`src/rtl/lcd_pkg.sv`:
```
// Shared opcode masks, DDRAM address map constants and address helpers
// for the HD44780-style bus receiver.
package lcd_pkg;

   localparam logic [7:0] CMD_CLEAR = 8'h01;
   localparam logic [7:0] CMD_HOME  = 8'h02;
   localparam logic [7:0] CMD_ENTRY = 8'h04;
   localparam logic [7:0] CMD_DISP  = 8'h08;
   localparam logic [7:0] CMD_SHIFT = 8'h10;
   localparam logic [7:0] CMD_FUNC  = 8'h20;
   localparam logic [7:0] CMD_CGRAM = 8'h40;
   localparam logic [7:0] CMD_DDRAM = 8'h80;

   localparam logic [6:0] LINE0_BASE = 7'h00;
   localparam logic [6:0] LINE1_BASE = 7'h40;
   localparam logic [6:0] LINE_END   = 7'h27;
   localparam logic [6:0] LINE1_END  = LINE1_BASE + LINE_END;
   localparam logic [7:0] CHAR_SPACE = 8'h20;

   // Two-line DDRAM map: each line is 40 cells, the last cell of one line
   // wraps to the first of the other in both directions.
   function automatic logic [6:0] addr_step(input logic [6:0] a, input logic inc);
      if (inc)
         addr_step = (a == LINE_END)  ? LINE1_BASE :
                     (a == LINE1_END) ? LINE0_BASE : a + 7'd1;
      else
         addr_step = (a == LINE0_BASE) ? LINE1_END :
                     (a == LINE1_BASE) ? LINE_END  : a - 7'd1;
   endfunction

   function automatic logic addr_visible(input logic [6:0] a);
      addr_visible = (a[6:4] == 3'b000) || (a[6:4] == 3'b100);
   endfunction

endpackage

```
`src/rtl/lcd_ddram_mirror.sv`:
```
// 2x16 character mirror: one write port, synchronous clear-all and a
// registered read port that returns the pre-write value on a collision.
module lcd_ddram_mirror
   import lcd_pkg::*;
(
   input  logic       clk,
   input  logic       rst,
   input  logic       we,
   input  logic       clr,
   input  logic [4:0] waddr,
   input  logic [7:0] wdata,
   input  logic [4:0] raddr,
   output logic [7:0] rdata
);

   logic [31:0][7:0] mem;

   always_ff @(posedge clk or negedge rst) begin
      if (!rst) begin
         mem   <= {32{CHAR_SPACE}};
         rdata <= CHAR_SPACE;
      end else begin
         rdata <= mem[raddr];
         if (clr)
            mem <= {32{CHAR_SPACE}};
         else if (we)
            mem[waddr] <= wdata;
      end
   end

endmodule

```
`src/rtl/lcd_char_receiver.sv`:
```
// Receiving end of the 8-bit character-LCD bus: strobe detect, command
// decode, address counter, busy window and protocol-error reporting.
module lcd_char_receiver
   import lcd_pkg::*;
#(
   parameter int unsigned BUSY_CYCLES       = 2,
   parameter int unsigned CLEAR_BUSY_CYCLES = 2
)(
   input  logic       clk,
   input  logic       rst,
   input  logic       lcd_e,
   input  logic       lcd_rs,
   input  logic       lcd_rw,
   input  logic [7:0] lcd_data,
   input  logic       rd_line,
   input  logic [3:0] rd_col,
   output logic [7:0] rd_char,
   output logic [7:0] status_q,
   output logic [6:0] addr_ctr,
   output logic       display_on,
   output logic       entry_inc,
   output logic       two_line,
   output logic       busy,
   output logic       frame_done,
   output logic       proto_err,
   output logic [7:0] err_count
);

   localparam logic [15:0] BUSY_LD  = 16'(BUSY_CYCLES);
   localparam logic [15:0] CLEAR_LD = 16'(CLEAR_BUSY_CYCLES);

   logic       e_q, rs_q, rw_q;
   logic [7:0] data_q;
   logic [15:0] busy_cnt;
   logic       xfer, inst_rd, accept, mir_we, mir_clr;

   assign busy    = (busy_cnt != 16'd0);
   assign xfer    = e_q && !lcd_e;
   assign inst_rd = !rs_q && rw_q;
   // Status reads bypass the busy check so a host can always poll.
   assign accept  = xfer && (!busy || inst_rd);

   always_comb begin
      mir_we  = 1'b0;
      mir_clr = 1'b0;
      if (accept && !rw_q) begin
         mir_we  = rs_q && addr_visible(addr_ctr);
         mir_clr = !rs_q && (data_q == CMD_CLEAR);
      end
   end

   always_ff @(posedge clk or negedge rst) begin
      if (!rst) begin
         e_q        <= 1'b0;
         rs_q       <= 1'b0;
         rw_q       <= 1'b0;
         data_q     <= 8'h00;
         busy_cnt   <= 16'd0;
         addr_ctr   <= LINE0_BASE;
         display_on <= 1'b0;
         entry_inc  <= 1'b1;
         two_line   <= 1'b0;
         status_q   <= 8'h00;
         frame_done <= 1'b0;
         proto_err  <= 1'b0;
         err_count  <= 8'h00;
      end else begin
         e_q        <= lcd_e;
         rs_q       <= lcd_rs;
         rw_q       <= lcd_rw;
         data_q     <= lcd_data;
         frame_done <= 1'b0;
         proto_err  <= 1'b0;
         if (busy)
            busy_cnt <= busy_cnt - 16'd1;

         if (xfer && !accept) begin
            proto_err <= 1'b1;
            if (err_count != 8'hFF)
               err_count <= err_count + 8'd1;
         end else if (accept) begin
            case ({rs_q, rw_q})
               2'b01: status_q <= {busy, addr_ctr};
               2'b11: ;
               2'b10: begin
                  addr_ctr <= addr_step(addr_ctr, entry_inc);
                  busy_cnt <= BUSY_LD;
               end
               default: begin
                  busy_cnt <= BUSY_LD;
                  if ((data_q & CMD_DDRAM) != 8'h00)
                     addr_ctr <= data_q[6:0];
                  else if ((data_q & CMD_CGRAM) != 8'h00)
                     ;
                  else if ((data_q & CMD_FUNC) != 8'h00)
                     two_line <= data_q[3];
                  else if ((data_q & CMD_SHIFT) != 8'h00) begin
                     if (!data_q[3])
                        addr_ctr <= addr_step(addr_ctr, data_q[2]);
                  end else if ((data_q & CMD_DISP) != 8'h00)
                     display_on <= data_q[2];
                  else if ((data_q & CMD_ENTRY) != 8'h00)
                     entry_inc <= data_q[1];
                  else if ((data_q & CMD_HOME) != 8'h00) begin
                     addr_ctr   <= LINE0_BASE;
                     frame_done <= 1'b1;
                     busy_cnt   <= CLEAR_LD;
                  end else if (data_q == CMD_CLEAR) begin
                     addr_ctr  <= LINE0_BASE;
                     entry_inc <= 1'b1;
                     busy_cnt  <= CLEAR_LD;
                  end
               end
            endcase
         end
      end
   end

   lcd_ddram_mirror u_mirror (
      .clk   (clk),
      .rst   (rst),
      .we    (mir_we),
      .clr   (mir_clr),
      .waddr ({addr_ctr[6], addr_ctr[3:0]}),
      .wdata (data_q),
      .raddr ({rd_line, rd_col}),
      .rdata (rd_char)
   );

endmodule

```
`config.mk`:
```
export PLATFORM = ihp-sg13g2
export DESIGN_NAME = lcd_char_receiver
export DESIGN_NICKNAME = d
export VERILOG_FILES = /design/src/rtl/lcd_pkg.sv /design/src/rtl/lcd_ddram_mirror.sv /design/src/rtl/lcd_char_receiver.sv
export SDC_FILE = /design/constraint.sdc
export NUM_CORES = 1
export LEC_CHECK = 0
export ABC_AREA = 1
export BUFFER_PORTS_ARGS = -buffer_cell sg13g2_buf_2
export CAP_MARGIN = 40
export CORE_MARGIN = 20
export CORE_UTILIZATION = 47
export CTS_CLUSTER_DIAMETER = 200
export CTS_CLUSTER_SIZE = 8
export DETAILED_ROUTE_END_ITERATION = 6
export GPL_TIMING_DRIVEN = 0
export PLACE_DENSITY = 0.62
export SKIP_CTS_REPAIR_TIMING = 1
export SLEW_MARGIN = 25
export SYNTH_ARGS = -nofsm -noshare
export SYNTH_HDL_FRONTEND = slang
export SYNTH_HIERARCHICAL = 1
export SYNTH_SLANG_ARGS = --single-unit
```
`constraint.sdc`:
```
create_clock -name clk -period 2.7 [get_ports clk]
set_clock_uncertainty 0.1 [all_clocks]
set_input_delay 0.135 -clock clk [delete_from_list [all_inputs] [get_ports clk]]
set_output_delay 0.135 -clock clk [all_outputs]
set_load 0.03 [all_outputs]
```
==> results.md, run 1 <==
Worst setup path:
- The most numerous cell type found on the critical path is sg13g2_buf_4.
- The kind of cell with the highest combined delay on the critical path is simple AND/OR/NAND/NOR gates.
- For the worst flop-to-flop path, the logic depth is 18.
- For the worst setup path, the data required time is around 2800 ps.
- The number of buffers and inverters on the critical path is 7.
- The worst register-to-register path begins at busy_cnt[1].
- Data on the critical path arrives at its endpoint at 2680 ps.
- The maximum fanout along the worst path is 8.
- The library cell contributing the largest single delay on the critical path is sg13g2_nand4_1.
- Setup slack on the worst reg-to-reg path comes out at 110 ps.
- The category of the most critical setup path is reg -> reg.
- The worst setup path is launched from a flop.
- The signal on the critical path passes through nor2_2, nand4_1, buf_2, nor3_2, nand4_1, nor3_2, nand4_1, buf_4, nor3_2, nand2_1, nor2b_1, buf_4, inv_4, nand2b_1, buf_4, buf_2, buf_4, o21ai_1.
- The end of the worst register-to-register path is u_mirror/mem[141].
- On the worst path, the slowest cell contributes a delay of ~200 ps.
- The worst setup path is captured at a flop.

Floorplanning:
- The number of standard-cell rows in the floorplan is 65.
- The starting utilization of the core area is around 48%.
- After floorplanning, the core was sized to cover about 0.062 mm2.
- The die covers 0.0852 mm2.
- The number of well taps is 0.
- The number of primary I/O pins is 55.
- The horizontal extent of the die is 292 um.
- The die height is between 200 and 300 um.

Synth:
- Counting flops and latches in the post-synthesis netlist gives 319.
- In the synthesized netlist, the number of instances is between 1500 and 2000.
- After synthesis, the mean cell area works out to ~16 um2.
- The Yosys step of the flow raised 4 warnings.
- The biggest area contributor in the post-synthesis netlist is sg13g2_dfrbpq_1.
- Sorting the synthesized cells by area gives the leading types as sg13g2_dfrbpq_1 (52%), sg13g2_nand2_1 (13%), sg13g2_o21ai_1 (8.9%), sg13g2_nand3_1 (5.0%), sg13g2_nand2_2 (2.9%).
- Of the post-synthesis cell area, the dominant cell type holds ~52%.
- The commonest register cell after synthesis is sg13g2_dfrbpq_1.
- The net count of the mapped netlist is between 1500 and 2000.
- The sequential-to-total area share from yosys stat is between 50% and 60%.
- The unique cell type count in the Yosys netlist is 33.
- After synthesis, the most frequently instantiated cells are sg13g2_nand2_1 (525), sg13g2_dfrbpq_1 (319), sg13g2_o21ai_1 (292), sg13g2_nand3_1 (163), sg13g2_inv_1 (97).
- The cell with the most instances after synthesis is sg13g2_nand2_1.
- After synthesis the cells add up to between 0.02 and 0.03 mm2.

STA:
- Hold is met by about 110 ps.
- The max-fanout violation count is 0.
- Static timing analysis puts the maximum clock frequency at between 300 and 400 MHz.
- The final hold violation count came to 0.
- The transition time at the pin with the least slew margin is approximately 640 ps.
- Setup repair after global routing could not meet its margin everywhere.
- The final max-slew violation count came to 0.
- The number of setup violations in the final report is 0.
- In the finished design, the share of the clock period the worst path needs comes to a little over nine tenths.
- The worst path needs approximately 2600 ps of the cycle, external delays included.
- Measured against its own limit, the worst slew margin works out to 74.4%.

Pwr:
- The overall power after layout is 0.0115 W.
- In this run the power density over the cells is roughly 340 mW/mm2.
- The static leakage power is just under 2000 nW.
- VDD sags by at most 19500 uV.

Finish:
- The number of antenna diodes in the final layout is 0.
- Cells with a size suffix above 1 make up between 10% and 20% of the layout.
- The finished layout holds between 2000 and 2500 standard cells, fillers aside.
- From synthesis to final layout, the design area changed by 15.3%.
- For this run, the post-layout net count is between 2000 and 2500.
- The number of filler cells placed in the layout is between 3000 and 4000.

GRT:
- The number of global-route vias before repair is between 10000 and 15000.
- Across every metal layer, demand over resource in global routing totals roughly an eighth.
- Global routing finished with a remaining overflow of 0.
- The number of antenna violations at the first check in global routing is 0.
- The global-route wire length before repair is ~120 mm.
- The largest net degree at the start of global routing is 9.

Clock network:
- Clock tree synthesis selected as its root buffer the cell sg13g2_buf_8.
- In this run the deepest clock path goes through 3 buffers.
- Clock-pin slew was measured on the worst setup and hold paths at 30 ps.
- The clock net in this run drives a total of about 320 sinks.
- The H-tree depth is 3.
- The TritonCTS clock tree is built.
- The CTS buffer count is 49.
- The clock latency reported for the late side of the worst-skew pair is a little over 300 ps.

Outcome:
- The run finished with clean final reports.

Routing:
- The total length of routed Metal3 wires is 39.8 mm.
- The uppermost layer routed is Metal5.
- The Metal2 routed wirelength after detailed routing is just under 40 mm.
- The detail-routed net length per standard cell is around 40 um.
- The starting DRC count in detailed routing is roughly 1200.
- For this run, design rule violations remaining after detail routing come to 0.
- The detailed-route vias per instance is about 7.
- The first detailed-routing pass ran for 5 iterations.
- The post-detailed-route count of antenna-violating nets is 0.
- Detailed routing placed a total of between 7 and 8 mm of wire on Metal4.
- The count of vias placed by the detailed router is between 15000 and 20000.
- For this block, the routed nets add up to 87.2 mm of wire.

Min path:
- The hold-critical path depth is 5.
- The class of the worst hold path is in -> reg.
- In this run the most critical hold path is launched from rd_line.
- The path with the worst hold slack has its endpoint at u_mirror/rdata[0].

Flow run:
- Across the run, the number of max-cap violations was 0.

Place:
- The number of placed instances, taps included, is between 2000 and 2500.
- The number of input and output port buffers inserted is 49.
- Once detailed placement completed, the half-perimeter wirelength came to 66.2 mm.
- At the end of routability-driven placement, the weighted congestion stood at 0.531.
-- cell usage in the layout (no fill, tap or decap), types with 2 or more instances in the layout --
cell type               n
sg13g2_nand2_1        525
sg13g2_dfrbpq_1       317
sg13g2_o21ai_1        292
sg13g2_nand3_1        163
sg13g2_buf_1          156
sg13g2_inv_1           97
sg13g2_buf_2           90
sg13g2_nand2_2         80
sg13g2_nand2b_1        67
sg13g2_buf_4           59
sg13g2_buf_16          52
sg13g2_nor2_1          50
sg13g2_a21oi_1         50
sg13g2_buf_8           42
sg13g2_a21oi_2         33
sg13g2_nand3b_1        19
sg13g2_nor3_2          11
sg13g2_xnor2_1         11
sg13g2_dlygate4sd3_1   11
sg13g2_nor2b_1          8
sg13g2_inv_2            8
sg13g2_nor3_1           7
sg13g2_nand2b_2         7
sg13g2_a21o_1           4
sg13g2_a22oi_1          4
sg13g2_nand4_1          3
sg13g2_nor2_2           2
sg13g2_xor2_1           2
sg13g2_a221oi_1         2
sg13g2_dfrbpq_2         2
sg13g2_inv_8            2
sg13g2_inv_4            2
-- registers in the layout (all words and copies together) (netlist names) --
signal,cells
addr_ctr,7
busy_cnt,16
data_q,8
display_on,1
e_q,1
entry_inc,1
err_count,8
frame_done,1
proto_err,1
rs_q,1
rw_q,1
status_q,8
two_line,1
u_mirror/mem,256
u_mirror/rdata,8
-- final cells by class --
class | count | area (um2) | area share [%]
multi-input combinational | 1343 | 11800 | 34.3
clock buffer | 49 | 2030 | 5.89
sequential | 319 | 15600 | 45.4
clock inverter | 1 | 5.44 | 0.0158
inverter | 108 | 639 | 1.86
buffer | 107 | 1860 | 5.42
timing repair buffer | 254 | 2440 | 7.11
-- power by group --
| part | internal (W) | total, W | switching, W |
|---|---|---|---|
| Clock | 0.00239 | 0.00381 | 0.00141 |
| Combinational | 0.000348 | 0.000990 | 0.000642 |
| Sequential | 0.00664 | 0.00673 | 0.0000827 |
-- worst register-to-register path, delay by kind of cell (launching register included) --
kind                   cells  stage delay (ps)
AND/OR/NAND/NOR           10             1160
buffers and inverters      7              920
flip-flops                 1              190
AO/OA/AOI/OAI              1               90
-- cell families after synthesis --
kind of cell / after synthesis / share of synthesized area [%]
simple gates: 944 / 26.4
compound gates: 385 / 12.4
flops: 319 / 52.4
buf+inv: 215 / 8.13
xor+xnor: 13 / 0.633
mux: 1 / 0.0608
-- metal layers --
layer   track usage (%)  vias to the layer above
Metal1                -                     7017
Metal2             30.6                     7340
Metal3             21.6                      750
Metal4             1.14                       35
Metal5           0.0968                        -
-- stage by stage --
step / utilization (%) / setup TNS [ps] / setup slack [ps] / instance area [um2]
after floorplan: - / 0 / 119 / 29800
after global placement: 49.0 / -598830 / -1740 / 30300
after detailed placement: 50.7 / -187830 / -944 / 31400
after CTS: 54.0 / -193190 / -973 / 33400
after global routing: 55.7 / -14080 / -100 / 34400
final: 55.7 / 0 / 109 / 34400
-- worst max-delay path by stage --
stage,depth (start not counted),slack (ps),endpoint,startpoint
6_report,18,110,u_mirror/mem[141],busy_cnt[1]
3_3_place_gp,1,-1740,u_mirror/mem[193],rst
4_1_cts,16,-970,u_mirror/mem[70],busy_cnt[0]
3_5_place_dp,16,-940,u_mirror/mem[33],busy_cnt[0]
5_1_grt,19,-100,u_mirror/mem[70],busy_cnt[2]
2_1_floorplan,15,120,u_mirror/mem[2],busy_cnt[0]
Power figures use the tool's default switching activity.
==> run 2: changes to the inputs <==
==> constraint.sdc (replaced) <==
create_clock -name clk -period 2.42 [get_ports clk]
set_clock_uncertainty 0.1 [all_clocks]
set_input_delay 0.121 -clock clk [delete_from_list [all_inputs] [get_ports clk]]
set_output_delay 0.121 -clock clk [all_outputs]
set_load 0.03 [all_outputs]
==> run 2 against run 1 <==
The run now ends with setup timing unresolved. Fmax grew 5.6%. Clock power increased by 11%. Clock-buffer cell count unchanged. Register-to-register slack got worse by 140 ps. Sequential cell count unchanged. Die area unchanged. Combinational power increased by 13%. Core utilization increased by 1.8 points. Worst hold slack better by 15 ps. Final cell count up 1.6%. Global-route usage down 0.37 points. Critical path depth unchanged. Largest cell class unchanged.
==> results.md, run 2 (synthesis results as in run 1) <==
Min path:
- The class of the worst hold path is in -> reg (unchanged).

Pwr:
- The static leakage power is 1890 nW (was 1920 nW).
- The power per cell area was 362 mW/mm2 (was 335 mW/mm2).
- The maximum vdd ir drop is 10000 uV (was 19500 uV).

Finish:
- Largest regs: u_mirror/mem: 256 flops, busy_cnt: 16 flops (unchanged).
- The antenna diode count was 0 (unchanged).
- Leading cell types in the layout, fill and taps excluded: sg13g2_nand2_1 (502), sg13g2_dfrbpq_1 (317), sg13g2_o21ai_1 (292) (was sg13g2_nand2_1 (525), sg13g2_dfrbpq_1 (317), sg13g2_o21ai_1 (292)).
- The core utilization of the finished layout came to 57.4% (was 55.7%).
- The non-filler instance count after layout came to 2215 (was 2181).
- The area growth from synthesis to layout came to 19.0% (was 15.3%).
- The layout net count is 2234 (was 2200).
- The register containing the most flip-flops in the final layout was u_mirror/mem (unchanged).
- The number of flip-flops in the largest register came to 256 (unchanged).
- The cell area after layout is 0.0355 mm2 (was 0.0344 mm2).
- The most common cell after layout, fill and taps aside is sg13g2_nand2_1 (unchanged).
- The share of final-layout standard cells stronger than drive strength 1 is 19.6% (was 17.9%).

Clock network:
- The number of buffers on the longest clock path was 3 (unchanged).
- The CTS buffer count is 49 (unchanged).
- The clock latency reported for the late side of the worst-skew pair is 310 ps (about the same).
- The library cell used as clock root buffer is sg13g2_buf_8 (unchanged).
- The H-tree depth is 3 (unchanged).
- The CTS sink count is 319 (unchanged).
- The TritonCTS clock tree was built (unchanged).
- The CTS clock-pin slew for the worst setup and hold paths is 30 ps (about the same).

Worst setup path:
- The element type at the critical path end is a flop (unchanged).
- Series of cell instances along the critical path: nor2_2, nand4_1, buf_2, nor3_2, nand4_1, nor3_2, nand4_1, buf_4, nor2_2, inv_2, nor4_2, inv_4, nor3_2, buf_8, buf_16, buf_16, nand2_2, o21ai_1 (was nor2_2, nand4_1, buf_2, nor3_2, nand4_1, nor3_2, nand4_1, buf_4, nor3_2, nand2_1, nor2b_1, buf_4, inv_4, nand2b_1, buf_4, buf_2, buf_4, o21ai_1).
- The setup slack on the worst flop-to-flop path is -30 ps (was 110 ps).
- The worst endpoint data arrival time is 2510 ps (was 2680 ps).
- The library cell contributing the largest single delay on the critical path is sg13g2_dfrbpq_2 (was sg13g2_nand4_1).
- The worst stage delay on the critical path came to 190 ps (was 200 ps).
- The kind of cell with the highest combined delay on the critical path is simple AND/OR/NAND/NOR gates (unchanged).
- The count of buffer and inverter cells on the critical path is 7 (unchanged).
- The maximum fanout along the worst path is 8 (unchanged).
- The category of the most critical setup path was reg -> reg (unchanged).
- The launching element type of the critical path is a flop (unchanged).
- The critical path data required time came to 2480 ps (was 2790 ps).

Outcome:
- The final reports fail on setup timing.
- Run status: finished, violations left (was complete, no violations).

Routing:
- The starting DRC count in detailed routing is 1030 (was 1229).
- The number of search-and-repair iterations in the first detailed-routing pass is 5 (unchanged).
- The post-detailed-route count of antenna-violating nets is 0 (unchanged).
- The wire length after detailed routing is 85.3 mm (was 87.2 mm).
- The number of design rule violations left after detail routing is 0 (unchanged).
- The detail-routed net length per standard cell was 38.5 um (was 40.0 um).
- The detailed-route vias per instance is 6.81 (was 6.94).
- The count of vias placed by the detailed router is 15075 (was 15142).

STA:
- The final critical-path share of the clock period came to 101% (was 96.0%).
- The tightest slew margin relative to the limit is 74.2% (was 74.4%).
- The number of setup violations in the final report is 50 (was 0).
- Unrepaired setup endpoints after global routing: true (unchanged).
- The transition time at the pin with the least slew margin is 647 ps (was 641 ps).
- The final max-slew violation count was 0 (unchanged).
- The smallest setup slack after layout is -33.8 ps (was 109 ps).
- The worst hold margin is 122 ps (was 106 ps).
- The maximum clock frequency is 408 MHz (was 386 MHz).
- The max-fanout violation count is 0 (unchanged).
- The accumulated negative setup slack was -460 ps (was 0 ps).
- The clock period minus final worst setup slack was 2450 ps (was 2590 ps).
- The final hold violation count is 0 (unchanged).

Place:
- The cell area after placement is 0.0315 mm2 (was 0.0314 mm2).
- The HPWL reported at the end of detailed placement was 64.4 mm (was 66.2 mm).
- The number of input and output port buffers inserted is 49 (unchanged).
- The final estimated routing congestion in global placement is 0.537 (was 0.531).
- The total instance count after detailed placement is 2075 (was 2076).

Floorplanning:
- The core area is 0.0618 mm2 (unchanged).
- The number of standard-cell rows in the floorplan is 65 (unchanged).
- The number of well taps was 0 (unchanged).
- The starting utilization of the core area came to 48.3% (unchanged).
- The die height is 292 um (unchanged).
- The number of primary I/O pins is 55 (unchanged).
- The overall die area was 0.0852 mm2 (unchanged).
- The horizontal extent of the die is 292 um (unchanged).

GRT:
- The number of antenna violations at the first check in global routing is 0 (unchanged).
- The largest net degree at the start of global routing is 9 (unchanged).
- The total congestion overflow is 0 (unchanged).
- The global-route wire length before repair is 119 mm (was 122 mm).
- The global routing usage summed across all routing layers is 12.7% (was 13.1%).
- The number of global-route vias before repair is 14523 (was 14358).

Flow run:
- The reported max-cap violation count is 0 (unchanged).
-- run 2: per-stage QoR --
step,total power (W),setup WS (ps)
final,0.0129,-33.8
after detailed placement,0.00858,-1060
after floorplan,0.00812,-59.1
after global routing,0.0131,-217
after global placement,0.00856,-2000
after CTS,0.0127,-1060
-- run 2: layer usage --
layer | global-route usage (%) | wire length [um] | vias up
Metal5 | 0 | 223 | -
Metal3 | 21.5 | 39300 | 653
Metal2 | 29.4 | 39600 | 7294
Metal4 | 0.971 | 6240 | 34
Metal1 | - | - | 7094
-- run 2: worst paths after layout --
| kind | endpoint | from | cells past startpoint |
|---|---|---|---|
| worst min-delay path | u_mirror/rdata[0] | rd_line | 5 |
| worst max register to register | u_mirror/mem[175] | busy_cnt[1] | 18 |
| worst min register to register | busy_cnt[15] | busy_cnt[15] | 2 |
| min in group asynchronous | u_mirror/mem[54] | rst | 3 |
| max in group asynchronous | u_mirror/mem[3] | rst | 5 |
| worst max-delay path | u_mirror/mem[175] | busy_cnt[1] | 18 |
-- run 2: worst reg2reg max path: cells and delay by family, from the launching register on --
kind                   cells  stage delay [ps]
and+or+nand+nor           10             1240
buffers and inverters      7              620
DFF                        1              190
AOI/OAI and AO/OA          1              150
-- run 2: power by group --
group | switching (W) | total, W | internal (W)
Clock | 0.00156 | 0.00423 | 0.00267
Combinational | 0.000702 | 0.00112 | 0.000418
Sequential | 0.0000912 | 0.00750 | 0.00741
-- run 2: area by class of cell --
cell class | count | area, um2
plain buffers | 107 | 2140
clock buffers | 49 | 2030
repair buffers | 288 | 3180
clock inverters | 1 | 5.44
fillers | 3338 | 26300
inverters | 108 | 639
multi-input cells | 1343 | 11900
flip-flops and latches | 319 | 15600
==> run 3: changes to the inputs <==
--- a/config.mk
+++ b/config.mk
@@ -10,12 +10,12 @@
 export CAP_MARGIN = 40
 export CORE_MARGIN = 20
 export CORE_UTILIZATION = 47
+export CTS_BUF_LIST = sg13g2_buf_2 sg13g2_buf_4 sg13g2_buf_8
 export CTS_CLUSTER_DIAMETER = 200
 export CTS_CLUSTER_SIZE = 8
 export DETAILED_ROUTE_END_ITERATION = 6
 export GPL_TIMING_DRIVEN = 0
 export PLACE_DENSITY = 0.62
-export SKIP_CTS_REPAIR_TIMING = 1
 export SLEW_MARGIN = 25
 export SYNTH_ARGS = -nofsm -noshare
 export SYNTH_HDL_FRONTEND = slang
==> run 3 against run 2 <==
The flow now finishes without violations. Sequential share of layout area about the same. Die area unchanged. Largest power group unchanged. Design area about the same. Critical endpoint unchanged. Via count up 1.3%. Critical path type unchanged. Largest cell class unchanged. Wire length up 1.6%.
==> results.md, run 3 (synthesis results as in run 1) <==
GRT:
- The total congestion overflow is 0 (unchanged).
- The number of antenna violations at the first check in global routing came to 0 (unchanged).
- The global routing usage summed across all routing layers is 13.0% (was 12.7%).
- The largest net degree at the start of global routing was 9 (unchanged).
- The global-route wire length before repair is 122 mm (was 119 mm).
- The number of global-route vias before repair is 14930 (was 14523).

Routing:
- The detailed-routed wire length on Metal4 is 7.12 mm (was 6.24 mm).
- The number of design rule violations left after detail routing was 0 (unchanged).
- The detailed-route vias per instance is 6.77 (was 6.81).
- The starting DRC count in detailed routing was 1267 (was 1030).
- The total length of routed Metal3 wires was 39.9 mm (was 39.3 mm).
- The uppermost layer routed is Metal5 (unchanged).
- The detail-routed net length per standard cell is 38.5 um (about the same).
- The Metal2 routed wirelength after detailed routing is 39.6 mm (about the same).
- The post-detailed-route count of antenna-violating nets is 0 (unchanged).
- The wire length after detailed routing came to 86.7 mm (was 85.3 mm).
- The count of vias placed by the detailed router is 15270 (was 15075).
- The number of search-and-repair iterations in the first detailed-routing pass was 5 (unchanged).

STA:
- The smallest setup slack after layout is 48.1 ps (was -33.8 ps).
- Unrepaired setup endpoints after global routing: true (unchanged).
- The transition time at the pin with the least slew margin came to 634 ps (was 647 ps).
- The final critical-path share of the clock period is 98.0% (was 101%).
- The number of setup violations in the final report came to 0 (was 50).
- The tightest slew margin relative to the limit is 74.7% (was 74.2%).
- The accumulated negative setup slack is 0 ps (was -460 ps).
- The clock period minus final worst setup slack came to 2370 ps (was 2450 ps).
- The maximum clock frequency is 422 MHz (was 408 MHz).
- The final hold violation count is 0 (unchanged).
- The final max-slew violation count came to 0 (unchanged).
- The max-fanout violation count is 0 (unchanged).

Worst setup path:
- Series of cell instances along the critical path: nor2_2, nand4_1, nor3_2, nand4_1, nor3_2, nand4_1, buf_4, nor2_2, inv_2, nor4_2, inv_4, nor3_2, buf_8, buf_16, buf_16, nand2_2, o21ai_1 (was nor2_2, nand4_1, buf_2, nor3_2, nand4_1, nor3_2, nand4_1, buf_4, nor2_2, inv_2, nor4_2, inv_4, nor3_2, buf_8, buf_16, buf_16, nand2_2, o21ai_1).
- The critical path data required time is 2460 ps (was 2480 ps).
- The library cell contributing the largest single delay on the critical path is sg13g2_dfrbpq_2 (unchanged).
- The launching element type of the critical path is a flop (unchanged).
- The depth of the most critical reg-to-reg path was 17 (was 18).
- The endpoint of the worst setup timing path is u_mirror/mem[175] (unchanged).
- The worst flop-to-flop path startpoint is busy_cnt[0] (was busy_cnt[1]).
- The end of the worst register-to-register path is u_mirror/mem[175] (unchanged).
- The startpoint of the worst setup timing path is busy_cnt[0] (was busy_cnt[1]).
- The setup slack on the worst flop-to-flop path is 50 ps (was -30 ps).
- The maximum fanout along the worst path is 8 (unchanged).
- The count of buffer and inverter cells on the critical path came to 6 (was 7).
- The worst stage delay on the critical path is 190 ps (about the same).
- The element type at the critical path end is a flop (unchanged).
- The kind of cell with the highest combined delay on the critical path is simple AND/OR/NAND/NOR gates (unchanged).
- The worst endpoint data arrival time is 2410 ps (was 2510 ps).
- The category of the most critical setup path is reg -> reg (unchanged).
- The critical path depth is 17 (was 18).

Pwr:
- The static leakage power is 1890 nW (about the same).
- The power per cell area is 325 mW/mm2 (was 362 mW/mm2).
- The maximum vdd ir drop came to 9840 uV (was 10000 uV).

Finish:
- Largest regs: u_mirror/mem: 256 flops, busy_cnt: 16 flops (unchanged).
- The number of flip-flops in the largest register is 256 (unchanged).
- The share of final-layout standard cells stronger than drive strength 1 is 20.6% (was 19.6%).
- The cell area after layout is 0.0355 mm2 (about the same).
- Leading cell types in the layout, fill and taps excluded: sg13g2_nand2_1 (490), sg13g2_dfrbpq_1 (317), sg13g2_o21ai_1 (292) (was sg13g2_nand2_1 (502), sg13g2_dfrbpq_1 (317), sg13g2_o21ai_1 (292)).
- The most common cell after layout, fill and taps aside is sg13g2_nand2_1 (unchanged).
- The area growth from synthesis to layout was 19.0% (about the same).
- The number of filler cells placed in the layout was 3305 (was 3338).
- The layout net count is 2273 (was 2234).
- The register containing the most flip-flops in the final layout is u_mirror/mem (unchanged).
- The antenna diode count is 0 (unchanged).

Clock network:
- The CTS sink count was 319 (unchanged).
- The CTS clock-pin slew for the worst setup and hold paths is 30 ps (about the same).
- The clock latency reported for the late side of the worst-skew pair came to 290 ps (was 310 ps).
- The H-tree depth is 3 (unchanged).
- The CTS buffer count is 49 (unchanged).
- The library cell used as clock root buffer is sg13g2_buf_8 (unchanged).
- The TritonCTS clock tree is built (unchanged).
- The number of buffers on the longest clock path is 3 (unchanged).

Floorplanning:
- The die height is 292 um (unchanged).
- The core area is 0.0618 mm2 (unchanged).
- The number of primary I/O pins came to 55 (unchanged).
- The number of well taps is 0 (unchanged).
- The horizontal extent of the die is 292 um (unchanged).
- The starting utilization of the core area is 48.3% (unchanged).
- The overall die area is 0.0852 mm2 (unchanged).
- The number of standard-cell rows in the floorplan is 65 (unchanged).

Place:
- The final estimated routing congestion in global placement is 0.537 (unchanged).
- The worst setup timing slack at the placement stage was -1060 ps (unchanged).
- The cell area after placement came to 0.0315 mm2 (unchanged).
- The number of input and output port buffers inserted was 49 (unchanged).
- The HPWL reported at the end of detailed placement came to 64.4 mm (unchanged).

Outcome:
- Run status: complete, no violations (was finished, violations left).

Min path:
- The class of the worst hold path is in -> reg (unchanged).

Flow run:
- The reported max-cap violation count is 0 (unchanged).
run 3: changes by cell type in the layout (fill, tap and decap cells not counted), moves of 6 or more:
cell / before / now
sg13g2_nand2_1: 502 / 490
sg13g2_buf_1: 170 / 193
sg13g2_buf_16: 62 / 27
sg13g2_nand2_2: 103 / 115
sg13g2_buf_2: 74 / 80
sg13g2_buf_4: 60 / 34
sg13g2_buf_8: 67 / 138
run 3: how the worst min path moves through the flow:
stage	start	to	slack, ps	depth (start not counted)
global route	rd_line	u_mirror/rdata[0]	130	5
finish	rd_line	u_mirror/rdata[0]	130	5
detailed placement	lcd_data[4]	data_q[4]	110	1
floorplan	lcd_data[0]	data_q[0]	50	0
CTS	rd_line	u_mirror/rdata[0]	100	5
global placement	lcd_rs	rs_q	110	1
run 3: per-stage QoR:
| stage | instances | util (%) | hold slack (ps) | power, W |
|---|---|---|---|---|
| 2_1_floorplan | 1877 | - | 53.2 | 0.00812 |
| 3_3_place_gp | 1926 | 49.2 | 112 | 0.00856 |
| 3_5_place_dp | 2075 | 50.9 | 112 | 0.00858 |
| 4_1_cts | 2231 | 55.4 | 101 | 0.0114 |
| 5_1_grt | 2254 | 57.4 | 129 | 0.0118 |
| 6_report | 2254 | 57.4 | 129 | 0.0115 |
run 3: area by class of cell:
type	count	area [um2]	area share, %
inverter	108	648	1.83
sequential	319	15600	44.1
clock inverter	1	5.44	0.0153
clock buffer	49	1160	3.26
timing repair buffer	328	3840	10.8
buffer	106	2280	6.43
multi-input combinational	1343	11900	33.6
run 3: per-layer routing:
metal | global-route usage (%) | up-vias
Metal5 | 0 | -
Metal4 | 1.03 | 19
Metal3 | 21.7 | 740
Metal2 | 30.4 | 7325
Metal1 | - | 7186
run 3: power by group:
part	total (W)	internal [W]	switching [W]
Combinational	0.00118	0.000457	0.000720
Clock	0.00285	0.00150	0.00135
Sequential	0.00749	0.00740	0.0000932
run 3: tightest hold or removal path, stage by stage:
cell	delay, ps
sg13g2_buf_2	120
sg13g2_nand3_1	70
sg13g2_nand2_1	50
sg13g2_nand2_1	40
sg13g2_nand2_2	70
run 3: timing repair:
item,CTS,global route
hold buffers,11,0
setup buffers,96,43
hold endpoints to repair,11,0
resized for setup,130,118
setup endpoints to repair,261,265
pin swaps,37,65
